<file path="src/rtl/vga_fb_arbiter_pkg.sv">
// vga_fb_pkg: framebuffer geometry, pixel latency and arbiter enums
package vga_fb_pkg;
  localparam int FB_W = 320;
  localparam int FB_H = 240;
  localparam int FB_WORDS = FB_W * FB_H;
  localparam int PIX_LAT = 3;
  localparam int ADDR_W = 17;
  localparam int DATA_W = 8;
  typedef enum logic {IDLE, CLEAR} state_t;
  typedef enum logic {SLOT_VIDEO, SLOT_HOST} slot_t;
endpackage

</file>
<file path="src/rtl/vga_fb_arbiter_if.sv">
// vga_fb_arbiter_if: host write request/grant bus
interface vga_fb_arbiter_if #(parameter int ADDR_W = 17, parameter int DATA_W = 8);
  logic              wr_req;
  logic [ADDR_W-1:0] wr_addr;
  logic [DATA_W-1:0] wr_data;
  logic              wr_ack;
  modport master(output wr_req, wr_addr, wr_data, input wr_ack);
  modport slave(input wr_req, wr_addr, wr_data, output wr_ack);
endinterface

</file>
<file path="src/rtl/vga_fb_arbiter_addr_gen.sv">
// vga_fb_addr_gen: maps 640x480 row/col to a 2x-scaled framebuffer word address
module vga_fb_addr_gen #(
  parameter int FB_W   = 320,
  parameter int ADDR_W = 17
) (
  input  logic [8:0]        row,
  input  logic [9:0]        col,
  output logic [ADDR_W-1:0] addr
);
  assign addr = ADDR_W'((32'(row) >> 1) * FB_W + (32'(col) >> 1));
endmodule

</file>
<file path="src/rtl/vga_fb_arbiter.sv">
// vga_fb_arbiter: shares one pixel RAM between VGA scan-out, host writes and a frame clear.
// Optional VGA_FB_STALL_CNT_EN adds a saturating count of stalled host requests.
module vga_fb_arbiter
  import vga_fb_pkg::*;
#(
  parameter int FB_W   = vga_fb_pkg::FB_W,
  parameter int FB_H   = vga_fb_pkg::FB_H,
  parameter int ADDR_W = vga_fb_pkg::ADDR_W,
  parameter int DATA_W = vga_fb_pkg::DATA_W
) (
  input  logic              clk,
  input  logic              rst,
  input  logic [8:0]        vga_row,
  input  logic [9:0]        vga_col,
  input  logic              vga_display,
  vga_fb_arbiter_if.slave   host,
  input  logic              clr_start,
  input  logic [DATA_W-1:0] clr_data,
  output logic              busy,
  output logic [ADDR_W-1:0] mem_addr,
  output logic              mem_we,
  output logic [DATA_W-1:0] mem_wdata,
  input  logic [DATA_W-1:0] mem_rdata,
  output logic [DATA_W-1:0] pix_data,
  output logic              pix_display
`ifdef VGA_FB_STALL_CNT_EN
  ,
  output logic [15:0]       stall_cnt
`endif
);
  localparam int WORDS = FB_W * FB_H;
  state_t state, state_nx;
  slot_t slot;
  logic [ADDR_W-1:0] cnt, vaddr, addr_nx;
  logic [DATA_W-1:0] fill, wdata_nx;
  logic we_nx, last, start;
  logic [1:0] vid_d;
  logic [PIX_LAT-1:0] disp_d;
  vga_fb_addr_gen #(.FB_W(FB_W), .ADDR_W(ADDR_W)) u_addr (.row(vga_row), .col(vga_col), .addr(vaddr));
  assign slot = (vga_display && !vga_col[0]) ? SLOT_VIDEO : SLOT_HOST;
  assign start = state == IDLE && clr_start;
  assign last = cnt == ADDR_W'(WORDS - 1);
  assign host.wr_ack = !rst && host.wr_req && slot == SLOT_HOST && state == IDLE && !clr_start;
  assign busy = state == CLEAR;
  assign pix_display = disp_d[PIX_LAT-1];
  always_comb begin
    state_nx = start ? CLEAR : (state == CLEAR && slot == SLOT_HOST && last) ? IDLE : state;
  end
  always_ff @(posedge clk) begin
    if (rst) state <= IDLE;
    else state <= state_nx;
  end
  always_comb begin
    we_nx = 1'b0;
    addr_nx = mem_addr;
    wdata_nx = mem_wdata;
    if (slot == SLOT_VIDEO) begin
      addr_nx = vaddr;
    end else if (state == CLEAR) begin
      we_nx = 1'b1;
      addr_nx = cnt;
      wdata_nx = fill;
    end else if (host.wr_ack && 32'(host.wr_addr) < WORDS) begin
      we_nx = 1'b1;
      addr_nx = host.wr_addr;
      wdata_nx = host.wr_data;
    end
  end
  always_ff @(posedge clk) begin
    if (rst) begin
      cnt <= '0;
      fill <= '0;
      mem_addr <= '0;
      mem_we <= 1'b0;
      mem_wdata <= '0;
      pix_data <= '0;
      vid_d <= '0;
      disp_d <= '0;
    end else begin
      cnt <= start ? '0 : (state == CLEAR && slot == SLOT_HOST) ? cnt + 1'b1 : cnt;
      fill <= start ? clr_data : fill;
      mem_addr <= addr_nx;
      mem_we <= we_nx;
      mem_wdata <= wdata_nx;
      vid_d <= {vid_d[0], slot == SLOT_VIDEO};
      disp_d <= {disp_d[PIX_LAT-2:0], vga_display};
      // read data lands two cycles after the video slot; odd columns reuse it
      pix_data <= !disp_d[PIX_LAT-2] ? '0 : vid_d[1] ? mem_rdata : pix_data;
    end
  end
`ifdef VGA_FB_STALL_CNT_EN
  always_ff @(posedge clk) begin
    if (rst) stall_cnt <= '0;
    else if (host.wr_req && !host.wr_ack && stall_cnt != 16'hFFFF) stall_cnt <= stall_cnt + 1'b1;
  end
`endif
endmodule
</file>
<file path="src/flat_wrapper.sv">
// flat-port wrapper written by rule: the top's interface ports become plain ports
module vga_fb_arbiter_flat import vga_fb_pkg::*;
#(
  parameter int FB_W   = vga_fb_pkg::FB_W,
  parameter int FB_H   = vga_fb_pkg::FB_H,
  parameter int ADDR_W = vga_fb_pkg::ADDR_W,
  parameter int DATA_W = vga_fb_pkg::DATA_W
)
  (clk, rst, vga_row, vga_col, vga_display, clr_start, clr_data, busy, mem_addr, mem_we, mem_wdata, mem_rdata, pix_data, pix_display, host_wr_req, host_wr_addr, host_wr_data, host_wr_ack);
  vga_fb_arbiter_if #(.ADDR_W(ADDR_W), .DATA_W(DATA_W)) host_i ();
  input  logic clk;
  input  logic rst;
  input  logic [8:0] vga_row;
  input  logic [9:0] vga_col;
  input  logic vga_display;
  input  logic clr_start;
  input  logic [DATA_W-1:0] clr_data;
  output logic busy;
  output logic [ADDR_W-1:0] mem_addr;
  output logic mem_we;
  output logic [DATA_W-1:0] mem_wdata;
  input  logic [DATA_W-1:0] mem_rdata;
  output logic [DATA_W-1:0] pix_data;
  output logic pix_display;
  input wire logic [$bits(host_i.wr_req)-1:0] host_wr_req;
  input wire logic [$bits(host_i.wr_addr)-1:0] host_wr_addr;
  input wire logic [$bits(host_i.wr_data)-1:0] host_wr_data;
  output wire logic [$bits(host_i.wr_ack)-1:0] host_wr_ack;
  assign host_i.wr_req = host_wr_req;
  assign host_i.wr_addr = host_wr_addr;
  assign host_i.wr_data = host_wr_data;
  assign host_wr_ack = host_i.wr_ack;
  vga_fb_arbiter #(.FB_W(FB_W), .FB_H(FB_H), .ADDR_W(ADDR_W), .DATA_W(DATA_W)) u_core (.clk(clk), .rst(rst), .vga_row(vga_row), .vga_col(vga_col), .vga_display(vga_display), .host(host_i), .clr_start(clr_start), .clr_data(clr_data), .busy(busy), .mem_addr(mem_addr), .mem_we(mem_we), .mem_wdata(mem_wdata), .mem_rdata(mem_rdata), .pix_data(pix_data), .pix_display(pix_display));
endmodule
</file>
<file path="config.mk">
export PLATFORM = asap7
export DESIGN_NAME = vga_fb_arbiter_flat
export DESIGN_NICKNAME = d
export VERILOG_FILES = /design/src/rtl/vga_fb_arbiter_pkg.sv /design/src/rtl/vga_fb_arbiter_if.sv /design/src/rtl/vga_fb_arbiter_addr_gen.sv /design/src/rtl/vga_fb_arbiter.sv /design/src/flat_wrapper.sv
export SDC_FILE = /design/constraint.sdc
export NUM_CORES = 1
export LEC_CHECK = 0
export ABC_AREA = 1
export BUFFER_PORTS_ARGS = -buffer_cell BUFx3_ASAP7_75t_R
export CAP_MARGIN = 10
export CORE_AREA = 1 1 11.3 11.5
export CORNER = BC
export DETAILED_ROUTE_END_ITERATION = 8
export DIE_AREA = 0 0 12.3 12.5
export PLACE_DENSITY = 0.81
export SYNTH_ARGS = -nofsm -noshare
export SYNTH_HDL_FRONTEND = slang
export SYNTH_SLANG_ARGS = --single-unit
</file>
<file path="constraint.sdc">
# times in ps, capacitances in fF
create_clock -name clk -period 390 [get_ports clk]
set_input_delay 19.5 -clock clk [delete_from_list [all_inputs] [get_ports clk]]
set_output_delay 19.5 -clock clk [all_outputs]
set_load 0.5 [all_outputs]
</file>
=== Yosys cells after proc, flatten, opt, wreduce, memory -nomap -nowiden ===
Index checks and enable logic that the tools add are counted.

* Register bits: 65
* Bits of input ports: 65
* Output and inout bits: 37
* Logic and storage cells: 46

* Add/sub/neg operators: 2
* Multipliers: 1
* $lt $le $gt $ge: 1
* Eq/ne operators: 1
* Multiplexer cells: 10
* Bitwise operators: 3
* Reduce and logical (&&, ||, !) cells: 19

{| class="wikitable"
|+ Operators with widths
! operator !! number
|-
| $mux W17 || 3
|-
| $add A17 B1 Y17 const B || 1
|-
| $add A17 B9 Y17 || 1
|-
| $eq A17 B17 Y1 const B || 1
|-
| $lt A17 B17 Y1 const B || 1
|-
| $mux W8 || 2
|-
| $mul A8 B3 Y11 const B || 1
|-
| $logic_and A1 B1 Y1 || 9
|-
| $reduce_or A2 Y1 || 3
|-
| $mux W1 || 5
|-
| $reduce_bool A2 Y1 || 2
|-
| $logic_not A1 Y1 || 3
|-
| $not A1 Y1 || 3
|-
| $reduce_bool A3 Y1 || 1
|-
| $reduce_and A2 Y1 || 1
|}

=== Logic depth before layout (Yosys ltp) ===
Gate-level depths: netlist of run 1.

* Word-level depth: 10
* Mapped depth: 15

=== Modules after synthesis ===
Synthesis of run 1 repeated with hierarchy kept, for this count alone.

* Cell total of the unflattened synthesis: 528
* Area total of the unflattened synthesis: 62.723 um^2

{| class="wikitable"
|+ By module, submodules not included
! module !! instances !! cells each !! area each (um^2) !! seq. area each (um^2)
|-
| vga_fb_arbiter || 1 || 429 || 51.176 || 18.954
|-
| vga_fb_addr_gen || 1 || 99 || 11.547 || 0.000
|}

=== Worst setup path before layout of run 1 ===
OpenSTA, ideal clock, no wires.

* Kind: input to register
* From: input port vga_row[2]
* To: register u_core.mem_addr[15]
* Setup time: 15.1 ps
* Data arrival time: 280.2 ps
* Required time: 374.9 ps
* Setup slack: 94.8 ps
* Cell stages on the path: 14
* Path through: XOR2x2 -> AND2x2 -> INVx3 -> FAx1 -> NAND2x1 -> NOR2x2 -> NAND2x2 -> NOR2x2 -> NAND2x1 -> FAx1 -> AND3x1 -> AO221x1 -> OA21x2 -> OA21x2

* Longest elaborated chain between the ends: 3

{| class="wikitable"
|+ RTL lines
! what !! RTL line !! text
|-
| start: declaration || flat_wrapper.sv:13 || <nowiki>input logic [8:0] vga_row;</nowiki>
|-
| $mul A8 B3 Y11 || vga_fb_arbiter_addr_gen.sv:10 || <nowiki>assign addr = ADDR_W'((32'(row) >> 1) * FB_W + (32'(col) >> 1));</nowiki>
|-
| $add A17 B9 Y17 || vga_fb_arbiter_addr_gen.sv:10 ||
|-
| $mux W17 || vga_fb_arbiter.sv:57 || <nowiki>if (slot == SLOT_VIDEO) begin</nowiki>
|-
| end signal: assignment || vga_fb_arbiter.sv:82 || <nowiki>mem_addr <= addr_nx;</nowiki>
|-
| end: declaration || vga_fb_arbiter.sv:20 || <nowiki>output logic [ADDR_W-1:0] mem_addr,</nowiki>
|}

Every way passes these cells.
A chain may end at the register's enable or synchronous reset.

=== Worst setup path after layout of run 1 ===
* From: register u_core.state (netlist: u_core.busy)
* To: register u_core.cnt[9]

* Longest elaborated chain between the ends: 3
* Elaborated cells on any way between the ends: 4
* Classes of those cells: bitwise: 1; reduce/logical: 3

{| class="wikitable"
|+ RTL lines
! what !! RTL line !! text
|-
| start: declaration || vga_fb_arbiter.sv:32 || <nowiki>state_t state, state_nx;</nowiki>
|-
| start signal: assignment || vga_fb_arbiter.sv:51 || <nowiki>else state <= state_nx;</nowiki>
|-
| $not A1 Y1 || vga_fb_arbiter.sv:41 || <nowiki>assign start = state == IDLE && clr_start;</nowiki>
|-
| $logic_and A1 B1 Y1 || vga_fb_arbiter.sv:41 ||
|-
| $reduce_or A2 Y1 (no line) || n/a ||
|-
| end signal: assignment || vga_fb_arbiter.sv:80 || <nowiki>cnt <= start ? '0 : (state == CLEAR && slot == SLOT_HOST) ? cnt + 1'b1 : cnt;</nowiki>
|-
| end: declaration || vga_fb_arbiter.sv:34 || <nowiki>logic [ADDR_W-1:0] cnt, vaddr, addr_nx;</nowiki>
|}

Parallel ways exist; a longest one is shown, timed or not.

==> impl_metrics.ini, run 1 <==
[global_routing]
grt_pass1_wl_microns = 1920
grt_pass1_vias = 4237
grt_use_total_pct = 9.73
grt.overflow.total = 0
grt_max_degree = 32

[floorplan]
dieHeight_microns = 12.5
num_rows = 38
start_util_pct = 54.2
design.portCount = 102
core_area_sq_um = 105
dieArea_sq_um = 154
fp.dieW_microns = 12.3

[placement]
dp_hpwl_microns = 912
place_congestion = 0.551
port_buffers = 100
numPlacedInstances = 620

[clocking]
cts_tree = built
path_clk_slew_ps = 26
ctsLongestPathBuffers = 2
cts_sinks = 65
root_buffer = BUFx2
cts_buffers = 9
cts_max_level = 3
cts_resized = 0
clock_latency_ps = 46
postCtsSetupRepairBufs = 0

[synth]
syn-cell-area_sq_um = 57.1
yosys_warnings = 1
ys.flop_type = DFFHQNx1
synth_nets = 531
ys_seq_area_share_pct = 33.2
synthArstFlopShare_pct = 0
synth_top_cell_by_area = DFFHQNx1
syn_inst = 462
ys_top_cells_by_area = DFFHQNx1, OA21x2, NAND2x1, INVx1, NOR2x1
postSynthAreaPerCell_sq_um = 0.124
synth_top_area_share_pct = 33.2
synth_cell_type_count = 39
synth_seq_cells = 65

[timing]
holdWs_ps = 2.55
finalSetupViolations = 0
hold_violations = 0
fin_skew_ps = 3.43
fin_crit_ps = 274
fin_tns_setup_ps = 0
worst_slew_pin_slew_ps = 97.2
rsz0062_at_grt = no
max_freq_mhz = 3650
post-route-period-util_pct = 70.2
maxSlewHeadroom_pct = 69.6
slew_viol_final = 0

[power_and_ir_drop]
peakVddDrop_mv = 3.67
power_leakage_nw = 44.6
power_density_nw_per_um2 = 9660

[hold_path]
hold_end = u_core.mem_addr[9]$_SDFFE_PP0P_
hold_depth = 4
min_from = host_wr_addr[9]
min_path_type = in2reg

[worst_setup_path]
worstSetupStartpoint = u_core.busy$_SDFFE_PP0P_
required_ps = 436
endpoint_kind = flip-flop
crit_chain = BUFx3 -> INVx6 -> AND3x1 -> NAND2x1 -> NOR2x1 -> NAND2x1 -> NOR2x1 -> AND2x2 -> NAND2x1 -> NOR2x1 -> AOI21x1 -> NOR2x1
worstPathMaxFanout = 12
r2r-start = u_core.busy$_SDFFE_PP0P_
reg2regPathDepth = 12
worstReg2RegEnd = u_core.cnt[9]$_SDFFE_PP0P_
crit_path_start_kind = flip-flop
rrSetupSlack_ps = 116
critPathSlowestCell = DFFHQNx1
arrival_ps = 320
max_stage_delay_ps = 72
path_class = reg2reg
critPathMostFrequentCell = NOR2x1

[detailed_routing]
ant_nets = 0
post_drt_via_cell_ratio = 6.50
vias = 4380
remaining_drc_errors = 0
first_pass_iters = 3
initialDrtViolationCount = 109
routedWlPerCell_microns = 1.75
wirelength_microns = 1180

[flow_run]
cap_violations = 0

[cells_and_area]
layout_commonest_cell = BUFx3
synthToLayoutAreaGrowth_pct = 24.8
layout.nets = 662
most-common-layout-cells = BUFx3, INVx1, DFFHQNx1
drive_gt1_share_pct = 45.3
stdcell_count = 674
n_antenna_cell = 0

[status]
outcome = complete, no violations
[how the worst max path moves through the flow]
| stage | to | slack, ps | depth (start not counted) |
|---|---|---|---|
| 4_1_cts | u_core.cnt[9]$_SDFFE_PP0P_ | 116 | 12 |
| 2_1_floorplan | u_core.mem_addr[15]$_SDFFE_PP0P_ | 95 | 14 |
| 6_report | u_core.cnt[9]$_SDFFE_PP0P_ | 116 | 12 |
| 5_1_grt | u_core.cnt[9]$_SDFFE_PP0P_ | 105 | 12 |
| 3_5_place_dp | u_core.mem_addr[15]$_SDFFE_PP0P_ | 63 | 15 |
| 3_3_place_gp | u_core.mem_addr[15]$_SDFFE_PP0P_ | 66 | 15 |
[report_power, final]
part / internal [W] / total, W / switching (W)
combinational: 0.0000934 / 0.000178 / 0.0000848
clock: 0.000135 / 0.000234 / 0.0000980
sequential: 0.000269 / 0.000277 / 0.00000741
[registers in the layout, indices dropped and copies added, names as in the netlist, 2 cells and up]
signal / cells
u_core.disp_d: 3
u_core.cnt: 17
u_core.fill: 8
u_core.pix_data: 8
u_core.mem_addr: 17
u_core.mem_wdata: 8
u_core.vid_d: 2
[metal layers]
metal  vias to the layer above  routed length, microns  part of all wire, %  track usage (%)
M5                           0                      39                  3.3             3.03
M7                           -                       0                    0                0
M6                           0                       0                    0                0
M1                        1773                       -                    -                -
M3                         257                     538                   46             18.8
M4                          54                     134                   11             3.77
M2                        2296                     469                   40             22.0
[repair_timing]
action,CTS,global route
setup endpoints to repair,0,0
hold endpoints to repair,33,8
hold buffers,30,8
[critical path, delay by kind of cell, from the launching register on]
kind / cells / cell delay [ps]
AND/OR/NAND/NOR: 9 / 144
flip-flops: 1 / 72
AO/OA/AOI/OAI: 1 / 11
buffers and inverters: 2 / 43
[synthesized netlist by cell type (11+ instances only)]
cell type and number:
INVx1 72, DFFHQNx1 65, OA21x2 56, NAND2x1 41, NOR2x1 35, AOI21x1 23, AND2x2 19, OAI21x1 17
AND3x1 16, AO21x1 16, BUFx2 13, XOR2x2 11
[area by class of cell]
class / count / area (sq um)
sequential: 65 / 19.0
clock inverter: 1 / 0.0729
multi-input combinational: 300 / 32.7
timing repair buffer: 140 / 11.7
clock buffer: 15 / 2.11
fill: 557 / 34.0
tap: 76 / 2.22
inverter: 77 / 3.53
[per-stage QoR]
step                cell area [sq um]  total power, W  setup slack [ps]  utilization, %
global placement                 66.3        0.000455              66.4            63.0
detailed placement               66.3        0.000457              63.3            63.0
CTS                              70.7        0.000688               116            67.2
global route                     71.3        0.000706               105            67.7
finish                           71.3        0.000689               116            67.7
floorplan                        57.1        0.000414              94.8               -
[cells by family after synthesis]
family	count (synthesis)	share of synthesized area, %
simple gates	137	23.5
buf+inv	97	9.53
flops	65	33.2
fa+ha+maj	5	1.66
xor+xnor	16	4.52
compound gates	142	27.6
(Power assumes the default switching activity.)
==> run 2: changes to the inputs <==
Settings changed: CORE_AREA 1 1 11.3 11.5 to 1 1 11.8 12, DIE_AREA 0 0 12.3 12.5 to 0 0 12.8 13, PLACE_DENSITY 0.81 to 0.78.
Clock period 390 ps to 232 ps, I/O delays scaled along.
==> run 2 against run 1 <==
Critical path type is now in2reg. Register-to-register slack lost 100 ps. Hold slack worse by 1.2 ps. Core utilization decreased by 1.4 points. Count of clock-buffer cells in the layout stayed put.
==> impl_metrics.ini, run 2 (synthesized netlist as in run 1, its figures left out) <==
[status]
outcome = complete, no violations

[cells_and_area]
most-common-layout-cells = BUFx3, INVx1, DFFHQNx1
layout_commonest_cell = BUFx3
synthToLayoutAreaGrowth_pct = 34.7
layout.nets = 720
n_antenna_cell = 0
drive_gt1_share_pct = 50.5
design_area_sq_um = 76.9
reg.largest.list = u_core.cnt: 17 flops, u_core.mem_addr: 17 flops
nFillCells = 605
final_util_pct = 66.3

[detailed_routing]
wirelength_microns = 1240
drt-m2-wl_microns = 470
remaining_drc_errors = 0
vias = 4647
post_drt_via_cell_ratio = 6.31
route.m3.wl_microns = 590
initialDrtViolationCount = 86
routedWlPerCell_microns = 1.69
first_pass_iters = 4
m4RoutedLength_microns = 143
ant_nets = 0

[worst_setup_path]
worstPathMaxFanout = 2
path_class = in2reg
crit_chain = BUFx6f -> XOR2x2 -> AND2x4 -> INVx4 -> FAx1 -> NAND2x1 -> NOR2x2 -> NAND2x2 -> NOR2x2 -> NAND2x2 -> FAx1 -> AND3x1 -> AO221x1 -> OA21x2 -> OA21x2
crit_path_start_kind = primary input
critPathSlowestCell = FAx1
required_ps = 270
max_stage_delay_ps = 41
endpoint_kind = flip-flop
arrival_ps = 270

[timing]
fin_skew_ps = 2.79
post-route-period-util_pct = 100
rsz0062_at_grt = yes
finalSetupViolations = 0
worst_slew_pin_slew_ps = 74.9
hold_violations = 0
holdWs_ps = 1.35
slew_viol_final = 0
max_freq_mhz = 4310
fin_crit_ps = 232
maxSlewHeadroom_pct = 76.6

[floorplan]
num_rows = 40
dieHeight_microns = 13
fp.dieW_microns = 12.8
core_area_sq_um = 116
design.portCount = 102
dieArea_sq_um = 166
start_util_pct = 49.2

[placement]
port_buffers = 100
dp_hpwl_microns = 975
place_congestion = 0.541
placed_area_sq_um = 70.0

[global_routing]
grt_use_m2_pct = 21.6
grt_max_degree = 32
top_usage_layer = M2
gr-usage-m4_pct = 3.54
m3_usage_pct = 18.4
grt_pass1_vias = 4462
grt.overflow.total = 0
grt_use_total_pct = 9.42
grt_pass1_wl_microns = 2050

[power_and_ir_drop]
power_density_nw_per_um2 = 16300
peakVddDrop_mv = 7.38
power_leakage_nw = 49.5

[clocking]
clock_latency_ps = 47
root_buffer = BUFx4
cts_sinks = 65
ctsLongestPathBuffers = 2
path_clk_slew_ps = 16
cts_tree = built
cts_max_level = 3
cts_buffers = 9

[hold_path]
min_path_type = in2reg

[flow_run]
cap_violations = 0
==> run 2: cell count changes in the layout (fill, tap and decap cells not counted) <==
cell | before | now
NAND2x2 | 2 | 3
INVx2 | 2 | 3
AND2x4 | 1 | 2
NAND2x1 | 41 | 40
BUFx4 | 0 | 9
BUFx12 | 1 | 2
INVx1 | 72 | 71
BUFx3 | 102 | 142
BUFx4f | 3 | 1
AND2x2 | 19 | 18
INVx4 | 0 | 1
BUFx6f | 0 | 3
BUFx2 | 47 | 54
INVx3 | 3 | 2
==> run 2: final cells by class <==
cell class	count	area [sq um]	share of cell area, %
multi-input cells	300	32.8	42.7
flip-flops and latches	65	19.0	24.6
repair buffers	198	16.7	21.7
inverters	77	3.56	4.63
clock buffers	15	2.45	3.18
well taps	80	2.33	3.03
clock inverters	1	0.0729	0.0948
==> run 2: through the flow <==
stage | setup slack (ps) | instances | TNS (ps) | total power [W]
after global placement | -56.5 | 663 | -92.6 | 0.000800
final | 0.00497 | 736 | 0 | 0.00126
after global routing | -7.07 | 736 | -7.07 | 0.00129
after floorplan | -51.5 | 462 | -81.3 | 0.000697
after CTS | -0.738 | 733 | -0.738 | 0.00126
after detailed placement | -59.3 | 663 | -98.9 | 0.000804
==> run 2: worst max-delay path: cells and delay by family <==
| kind | cells | cell delay [ps] |
|---|---|---|
| AND/OR/NAND/NOR | 7 | 103 |
| adder cells (fa/ha/maj) | 2 | 68 |
| AO/OA/AOI/OAI | 3 | 46 |
| XOR/XNOR | 1 | 25 |
| buffers and inverters | 2 | 15 |
==> run 2: path summary, 6_finish.rpt <==
kind                                    from                          endpoint  slack, ps  depth (start not counted)
setup / recovery                  vga_row[4]  u_core.mem_addr[15]$_SDFFE_PP0P_      0.005                         15
hold / removal                  mem_rdata[7]   u_core.pix_data[7]$_SDFFE_PP0P_          1                          4
setup reg to reg    u_core.busy$_SDFFE_PP0P_          u_core.busy$_SDFFE_PP0P_         15                          8
hold reg to reg   u_core.vid_d[0]$_SDFF_PP0_        u_core.vid_d[1]$_SDFF_PP0_         31                          1
==> run 2: power breakdown <==
group	internal [W]	switching, W	total, W
Sequential	0.000455	0.0000117	0.000466
Clock	0.000282	0.000161	0.000443
Combinational	0.000192	0.000155	0.000347
Total	0.000929	0.000327	0.00126
==> run 2: what timing repair did <==
item | CTS | global route
setup endpoints to repair | 1 | 1
resized for setup | 4 | 1
pin swaps | 7 | 1
setup buffers | 3 | 1
endpoints found under the hold margin | 34 | 2
hold buffers | 51 | 2
==> run 2: metal layers <==
metal | vias to the layer above | share of wire, %
M4 | 49 | 12
M1 | 1887 | -
M7 | - | 0
M6 | 0 | 0
M2 | 2427 | 38
M3 | 282 | 47
M5 | 2 | 3.1
